--- src/rtl/bullet_pkg.sv ---
// Shared types and default geometry for the bullet sprite.
package bullet_pkg;

  typedef enum logic {
    IDLE,
    MOVING
  } state_e;

  localparam int unsigned DefBulletW = 2;
  localparam int unsigned DefBulletH = 8;
  localparam logic [3:0]  DefColor   = 4'hF;

endpackage

--- src/rtl/bullet_hit.sv ---
// Signed half-open range test: hit = pos in [lo, lo + SIZE).
module bullet_hit #(
  parameter int unsigned SIZE = 2
) (
  input  logic signed [15:0] pos,
  input  logic signed [15:0] lo,
  output logic               hit
);

  // One extra bit keeps lo + SIZE from wrapping near the top of the signed range.
  logic signed [16:0] pos_ext;
  logic signed [16:0] lo_ext;
  logic signed [16:0] hi_ext;

  assign pos_ext = {pos[15], pos};
  assign lo_ext  = {lo[15], lo};
  assign hi_ext  = lo_ext + $signed(17'(SIZE));
  assign hit     = (pos_ext >= lo_ext) && (pos_ext < hi_ext);

endmodule

--- src/rtl/bullet_unit.sv ---
// Single-bullet sprite: launch from the ship, climb each frame, retire off the top.
// Define BULLET_AUTOFIRE_EN to treat a held fire level as a request; otherwise a frame-sampled rising edge is needed.
module bullet_unit
  import bullet_pkg::*;
#(
  parameter int unsigned BULLET_W = DefBulletW,
  parameter int unsigned BULLET_H = DefBulletH,
  parameter logic [3:0]  COLOR    = DefColor
) (
  input  logic               clk,
  input  logic               rst,
  input  logic               fire,
  input  logic               frame,
  input  logic               screen_line,
  input  logic        [7:0]  speed,
  input  logic signed [15:0] screen_x,
  input  logic signed [15:0] screen_y,
  input  logic signed [15:0] spaceship_x,
  input  logic signed [15:0] spaceship_y,
  output logic               drawing,
  output logic        [3:0]  pixel
);

  state_e             state_q, state_d;
  logic signed [15:0] bullet_x_q, bullet_x_d;
  logic signed [15:0] bullet_y_q, bullet_y_d;
  logic               row_hit_q;
  logic               drawing_q;
  logic               fire_valid;
  logic               row_in, col_in;

  logic signed [15:0] y_moved;
  logic signed [15:0] y_bottom;
  logic signed [15:0] launch_y;
  logic               retire;

  assign y_moved  = bullet_y_q - $signed({8'h00, speed});
  assign y_bottom = y_moved + $signed(16'(BULLET_H));
  assign retire   = (y_bottom <= 16'sd0);
  assign launch_y = spaceship_y - $signed(16'(BULLET_H));

`ifdef BULLET_AUTOFIRE_EN
  assign fire_valid = fire;
`else
  logic fire_prev_q;

  assign fire_valid = fire & ~fire_prev_q;

  // History advances on every frame strobe, so a level held across retirement never re-arms.
  always_ff @(posedge clk) begin
    if (rst) begin
      fire_prev_q <= 1'b0;
    end else if (frame) begin
      fire_prev_q <= fire;
    end
  end
`endif

  always_comb begin
    state_d    = state_q;
    bullet_x_d = bullet_x_q;
    bullet_y_d = bullet_y_q;
    if (frame) begin
      unique case (state_q)
        IDLE: begin
          if (fire_valid) begin
            bullet_x_d = spaceship_x;
            bullet_y_d = launch_y;
            state_d    = MOVING;
          end
        end
        MOVING: begin
          bullet_y_d = y_moved;
          if (retire) begin
            state_d = IDLE;
          end
        end
        default: state_d = IDLE;
      endcase
    end
  end

  always_ff @(posedge clk) begin
    if (rst) begin
      state_q    <= IDLE;
      bullet_x_q <= '0;
      bullet_y_q <= '0;
    end else begin
      state_q    <= state_d;
      bullet_x_q <= bullet_x_d;
      bullet_y_q <= bullet_y_d;
    end
  end

  bullet_hit #(
    .SIZE(BULLET_H)
  ) u_row_hit (
    .pos(screen_y),
    .lo (bullet_y_q),
    .hit(row_in)
  );

  bullet_hit #(
    .SIZE(BULLET_W)
  ) u_col_hit (
    .pos(screen_x),
    .lo (bullet_x_q),
    .hit(col_in)
  );

  always_ff @(posedge clk) begin
    if (rst) begin
      row_hit_q <= 1'b0;
      drawing_q <= 1'b0;
    end else begin
      if (screen_line) begin
        row_hit_q <= (state_q == MOVING) && row_in;
      end
      drawing_q <= row_hit_q && col_in;
    end
  end

  assign drawing = drawing_q;
  assign pixel   = drawing_q ? COLOR : 4'h0;

endmodule

--- config.mk ---
export PLATFORM = ihp-sg13g2
export DESIGN_NAME = bullet_unit
export DESIGN_NICKNAME = d
export VERILOG_FILES = /design/src/rtl/bullet_pkg.sv /design/src/rtl/bullet_hit.sv /design/src/rtl/bullet_unit.sv
export SDC_FILE = /design/constraint.sdc
export NUM_CORES = 1
export LEC_CHECK = 0
export BUFFER_PORTS_ARGS = -buffer_cell sg13g2_buf_4
export CAP_MARGIN = 20
export CORE_UTILIZATION = 50
export DETAILED_ROUTE_END_ITERATION = 8
export PLACE_DENSITY = 0.72
export SETUP_SLACK_MARGIN = 0.1
export SLEW_MARGIN = 15
export SYNTH_ARGS = -nofsm -noshare
export SYNTH_HDL_FRONTEND = slang
export SYNTH_SLANG_ARGS = --single-unit
export TNS_END_PERCENT = 30
--- constraint.sdc ---
create_clock -name clk -period 2.5 [get_ports clk]
set_input_delay 0.5 -clock clk [delete_from_list [all_inputs] [get_ports clk]]
set_output_delay 0.5 -clock clk [all_outputs]
set_load 0.01 [all_outputs]
==> results of run 1 <==
## sequential cells by signal, summed over array words and instances, names as in the netlist
register / cells
bullet_x_q: 16
bullet_y_q: 16
drawing: 1
fire_prev_q: 1
row_hit_q: 1
state_q: 1
## power by group through the flow
| stage | Combinational, mW | Sequential [mW] | Clock [mW] |
|---|---|---|---|
| 2_1_floorplan | 0.377 | 0.856 | 0 |
| 3_3_place_gp | 0.493 | 0.882 | 0 |
| 3_5_place_dp | 0.505 | 0.884 | 0 |
| 4_1_cts | 0.507 | 0.874 | 0.290 |
| 5_1_grt | 0.571 | 0.880 | 0.314 |
| 6_report | 0.514 | 0.874 | 0.283 |
## per-stage QoR
stage	cell area, sq um	hold WS [ns]	utilization, %
6_report	9050	0.3043	60.65
3_3_place_gp	8898	0.2876	59.63
4_1_cts	9050	0.3060	60.65
2_1_floorplan	7951	0.2776	-
5_1_grt	9050	0.3237	60.65
3_5_place_dp	8898	0.2914	59.63
## synthesized netlist by cell type, types with 5 or more instances
master    number  share of area [%]
nand2b_1      35                4.1
inv_1         39                2.8
and4_1         8                1.5
or3_1          7                1.2
nor2_1        62                5.8
o21ai_1       82                9.7
a22oi_1       29                4.1
xnor2_1        9                1.7
and2_1         8               0.94
nor4_1        11                1.6
nand3_1       14                1.7
xor2_1        12                2.3
nor3_1        25                2.9
dfrbpq_1      36                 23
a21oi_1       68                8.0
nand2_1       76                7.2
nand4_1       10                1.4
nor2b_1       27                3.2
a221oi_1      17                3.2
mux2_1         5                1.2
or2_1          7               0.83
a21o_1        12                2.0
and3_1         6               0.99
buf_1         51                4.8
## worst max-delay path: cells and delay by family
kind	cells	cell delay, ns
and+or+nand+nor	2	0.23
AOI/OAI and AO/OA	7	1.29
buffers and inverters	1	0.07
## placed cells by master, fill, tap and decap left out, drive strengths merged, types with 10 or more instances in the layout
master	synthesis	layout
buf	57	121
o21ai	82	82
nand2	76	76
a21oi	69	69
nor2	62	62
inv	40	44
nand2b	37	37
dfrbpq	36	36
tiehi	1	36
nor2b	30	30
a22oi	29	29
nor3	25	25
a221oi	17	17
nand3	14	14
a21o	12	12
xor2	12	12
nor4	12	12
nand4	10	10
## layout make-up
type / count / area share, %
Multi-Input combinational cell: 545 / 58.04
Sequential cell: 36 / 19.49
Timing Repair Buffer: 112 / 15.48
Tie cell: 36 / 2.887
Inverter: 40 / 2.426
Clock buffer: 9 / 1.443
Clock inverter: 4 / 0.2406
## final timing paths
check,startpoint,endpoint,depth (start not counted)
max,speed[0],state_q,10
min,bullet_x_q[0],bullet_x_q[0],2
max reg2reg,bullet_y_q[4],state_q,9
min reg2reg,bullet_x_q[0],bullet_x_q[0],2
## layer usage
metal / vias to the layer above / share of wire [%] / track usage, % / routed length [microns]
Metal1: 2563 / - / - / -
Metal2: 2170 / 56 / 24.75 / 9404
Metal3: 139 / 40 / 12.49 / 6698
Metal4: 0 / 3.7 / 0.05330 / 625
Metal5: - / 0 / 0 / 0
## cells by family after synthesis
family	after synthesis
AND/OR/NAND/NOR	309
buffers and inverters	97
XOR/XNOR	21
AO/OA/AOI/OAI	209
multiplexers	6
flip-flops	36
other	1
==> flow_summary.ini, run 1 <==
[routing]
first_pass_iters = 5
route.antenna.remaining_nets = 0
num_vias = 4872
routed_wirelength_microns = 16730
vias_per_cell = 6.230
drtIter0Drc = 296
post-route-drc-count = 0
drt-wirelength-per-cell_microns = 21.39

[clock_tree]
clk_latency_ns = 0.22
h-tree-depth = 3
clockBufferDepth = 2
path_clk_slew_ns = 0.04
ctsResizeCount = 0
clock_sinks = 36
cts_setup_buffers = 0
cts-root-buf = buf_4
numCtsBuffers = 9
cts_tree = built
cts_hold_buffers = 0

[power]
p_total_mw = 1.671
clockPowerShare_pct = 16.9
ir_drop_uv = 3837
switching_share_pct = 28.00
p_leak_nw = 405.9
seqPwrFrac_pct = 52.3
p_sw_uw = 467.8
powerDensity_mw_per_mm2 = 184.6
pwr-share-comb_pct = 30.8
p_int_mw = 1.203

[sta]
min_period_ns = 2.013
rsz0062_at_grt = false
relSlewSlack_pct = 86.56
fmax_ghz = 0.4967
worst-slew-pin-transition_ns = 0.3371
setup_ws_ns = 0.4866
fin_crit_sh_pct = 80.54
tns_ns = 0
setup_viol = 0
drv_slew = 0
drv_fanout = 0
clock-skew-final_ns = 0.007136
hold_viol = 0

[place]
place_inst = 769
dpl.hpwl_microns = 13860
port_buffers = 81
pre_cts_slack_ns = 0.3147
place_congestion = 0.4821

[logic_synthesis]
synth_comb_area_leader = simple AND/OR/NAND/NOR gates
ys_types = 35
synth_compound_area_share_pct = 27.15
yosys_warnings = 1
synthXorXnorAreaFrac_pct = 3.961
synth_flop_cell = dfrbpq_1
ys_ff_latch = 36
avgSynthCellArea_sq_um = 11.34
synthMuxAreaShare_pct = 1.438
synth_area_sq_mm = 0.007697
seq_area_frac_synth_pct = 22.92
syn_inst = 679
synthSimpleGateAreaFrac_pct = 35.70

[critical_path]
cpPeakStageDelay_ns = 0.31
worstSetupPathType = in2reg
slowest_stage = o21ai_1
arrival_ns = 2.09
startpoint_type = primary input
crit_fanout = 6
endpoint_kind = register
regToRegSetupSlack_ns = 0.52
cp_data_required_time_ns = 2.58
path_cells = buf_4 -> nand2b_2 -> a221oi_1 -> o21ai_1 -> o21ai_1 -> a221oi_1 -> o21ai_1 -> nor4_1 -> a21o_1 -> a221oi_1

[global_routing]
grtUsageTotal_pct = 8.944
overflow = 0
grt_pass1_vias = 4710
grt_max_degree = 9
antenna_found_initial = 0
grt_pass1_wl_microns = 27660

[final_layout]
layoutNonFillerInstCount = 782
drive_above_1_share_pct = 12.66
antenna_cells = 0
area_delta_synth_final_pct = 17.59
register_area_sq_mm = 0.001764
nFillCells = 862
multi_input_area_sq_mm = 0.005253
fin_nets = 857

[die]
initial_core_util_pct = 51.58
pin_count = 82
rows = 32
fp.dieH_microns = 159.1
fp.dieW_microns = 159.1
num_tap_cells = 0
core_area_sq_mm = 0.01492
die_area_sq_mm = 0.02530

[run_status]
status = completed

[hold_path]
hp-class = reg2reg

[flow_run]
maxCapViolations = 0
(Power assumes the default switching activity.)
==> run 2, diff against run 1 <==
--- a/config.mk
+++ b/config.mk
@@ -5,11 +5,12 @@
 export SDC_FILE = /design/constraint.sdc
 export NUM_CORES = 1
 export LEC_CHECK = 0
+export ABC_AREA = 1
 export BUFFER_PORTS_ARGS = -buffer_cell sg13g2_buf_4
 export CAP_MARGIN = 20
 export CORE_UTILIZATION = 50
 export DETAILED_ROUTE_END_ITERATION = 8
-export PLACE_DENSITY = 0.72
+export PLACE_DENSITY = 0.73
 export SETUP_SLACK_MARGIN = 0.1
 export SLEW_MARGIN = 15
 export SYNTH_ARGS = -nofsm -noshare
==> constraint.sdc (replaced) <==
create_clock -name clk -period 1.92 [get_ports clk]
set_input_delay 0.384 -clock clk [delete_from_list [all_inputs] [get_ports clk]]
set_output_delay 0.384 -clock clk [all_outputs]
set_load 0.01 [all_outputs]
==> run 2 against run 1 <==
Net effect: sequential power up 28%; critical path depth is 10 higher; setup slack got worse by 0.30 ns; global-route usage down 0.70 points; flip-flop and latch count unchanged; cell area decreased by 7.9%; final cell count is 4.7% lower; routed wire length decreased by 19%; power increased by 22%; hold slack worse by 0.013 ns; clock power increased by 27%; critical path type is now reg2reg; largest cell class unchanged; largest power group unchanged; highest routed layer unchanged.
==> flow_summary.ini, run 2 <==
[run_status]
status = completed

[final_layout]
drive_above_1_share_pct = 20.27
top_regs = bullet_x_q x16, bullet_y_q x16
fin_nets = 820
area_delta_synth_final_pct = 28.54
final_cell_mix = 100 x nand2_1, 99 x inv_1, 90 x buf_4
antenna_cells = 0
layout_commonest_cell = nand2_1
fin_area_sq_mm = 0.008335
final_util_pct = 67.12

[die]
fp.dieW_microns = 148.9
rows = 29
die_area_sq_mm = 0.02217
fp.dieH_microns = 148.9
pin_count = 82
core_area_sq_mm = 0.01242
initial_core_util_pct = 52.22
num_tap_cells = 0

[global_routing]
grtUsageTotal_pct = 8.242
grt_pass1_vias = 3862
grt_max_degree = 9
overflow = 0
grt_pass1_wl_microns = 21590
antenna_found_initial = 0

[clock_tree]
path_clk_slew_ns = 0.05
cts-root-buf = buf_4
cts_hold_buffers = 0
cts_tree = built
clock_sinks = 36
clockBufferDepth = 2
clk_latency_ns = 0.23
h-tree-depth = 3
numCtsBuffers = 9

[place]
place_congestion = 0.4989
place_area_sq_mm = 0.007865
pre_cts_slack_ns = 0.007873
port_buffers = 81
dpl.hpwl_microns = 11020

[critical_path]
cpPeakStageDelay_ns = 0.20
endpoint_kind = register
cp_data_required_time_ns = 2.04
cp_common_cell = buf_1
worstSetupPathType = reg2reg
arrival_ns = 1.85
slowest_stage = dfrbpq_2
path_cells = inv_2 -> nand2_1 -> a21oi_2 -> buf_1 -> buf_1 -> buf_1 -> buf_1 -> buf_1 -> buf_1 -> buf_1 -> buf_1 -> buf_1 -> buf_1 -> xnor2_1 -> nor3_1 -> nor2_1 -> nand3_1 -> nand2_1 -> nor2b_2 -> nor2b_1
startpoint = bullet_y_q[1]
startpoint_type = register
crit_fanout = 3
regToRegSetupSlack_ns = 0.19
crit-reg2reg-launch = bullet_y_q[1]

[logic_synthesis]
yosys.area.top_type = dfrbpq_1
synth.most_common_cell = nand2_1
ys_types = 33
yosys_warnings = 1
ys_ff_latch = 36
synth_top_area_share_pct = 27.20
seq_area_frac_synth_pct = 27.20
synthTopCellsByCount = 105 x nand2_1, 100 x inv_1, 60 x a21oi_1
syn_inst = 581
synth_flop_cell = dfrbpq_1
synth_area_leaders = dfrbpq_1 27%, nand2_1 12%, inv_1 8.4%
avgSynthCellArea_sq_um = 11.16
synth_area_sq_mm = 0.006485

[power]
p_total_mw = 2.041
switching_share_pct = 25.58
p_leak_nw = 295.2
p_int_mw = 1.519
seqPwrFrac_pct = 54.7
clockPowerShare_pct = 17.6
powerDensity_mw_per_mm2 = 244.9
ir_drop_uv = 17980
p_sw_uw = 522.2
pwr-share-comb_pct = 27.7

[sta]
worst-slew-pin-transition_ns = 0.2532
drv_fanout = 0
relSlewSlack_pct = 89.90
tns_ns = 0
rsz0062_at_grt = true
min_period_ns = 1.732
fmax_ghz = 0.5774
hold_viol = 0
setup_ws_ns = 0.1880
drv_slew = 0
fin_crit_sh_pct = 90.21
clock-skew-final_ns = 0.009632
setup_viol = 0

[routing]
drtIter0Drc = 185
post-route-drc-count = 0
route.antenna.remaining_nets = 0
routed_wirelength_microns = 13520
first_pass_iters = 4
num_vias = 3891
vias_per_cell = 5.223
drt-wirelength-per-cell_microns = 18.15

[hold_path]
min-delay-start = bullet_x_q[0]
hp-class = reg2reg

[flow_run]
maxCapViolations = 0
## run 2: layer usage
layer   track usage [%]  wire length, microns  vias up
Metal3            12.39                  5494       53
Metal4                0                   286        0
Metal1                -                     -     2184
Metal5                0                     0        -
Metal2            21.64                  7739     1654
## run 2: power by group through the flow
| stage | clock [mW] | sequential (mW) | combinational, mW |
|---|---|---|---|
| 3_3_place_gp | 0 | 1.12 | 0.505 |
| 2_1_floorplan | 0 | 1.11 | 0.357 |
| 6_report | 0.360 | 1.12 | 0.565 |
| 4_1_cts | 0.368 | 1.11 | 0.521 |
| 3_5_place_dp | 0 | 1.13 | 0.518 |
| 5_1_grt | 0.399 | 1.12 | 0.637 |
## run 2: critical path, delay by kind of cell, from the launching register on
family          cells  cell delay [ns]
buf+inv            11             0.74
simple gates        7             0.50
flops               1             0.20
compound gates      1             0.11
xor+xnor            1             0.08
## run 2: layout make-up
| type | count | area [sq um] |
|---|---|---|
| Sequential cell | 36 | 1776 |
| Clock inverter | 4 | 21.77 |
| Inverter | 106 | 596.9 |
| Multi-Input combinational cell | 416 | 3957 |
| Timing Repair Buffer | 138 | 1591 |
| Clock buffer | 9 | 130.6 |
| Tie cell | 36 | 261.3 |
| Fill cell | 689 | 4082 |
## run 2: worst paths after layout
check,to,cells past startpoint
setup / recovery,state_q,20
setup reg to reg,state_q,20
hold / removal,bullet_x_q[0],2
hold reg to reg,bullet_x_q[0],2
## run 2: kinds of logic after synthesis
| kind of cell | count (synthesis) | share of synthesized area [%] |
|---|---|---|
| XOR/XNOR | 40 | 8.955 |
| buffers and inverters | 128 | 12.17 |
| flip-flops | 36 | 27.20 |
| AO/OA/AOI/OAI | 151 | 22.59 |
| other | 1 | 0.1119 |
| AND/OR/NAND/NOR | 225 | 28.96 |
## run 2: timing repair
item | 4_1_cts | 5_1_grt
resized for setup | 0 | 22
endpoints found under the setup margin | 0 | 4
setup buffers | 0 | 36
## run 2: through the flow
step	hold slack, ns	cells
4_1_cts	0.2954	709
6_report	0.2917	745
3_5_place_dp	0.2835	696
2_1_floorplan	0.2662	616
3_3_place_gp	0.2849	696
5_1_grt	0.3015	745
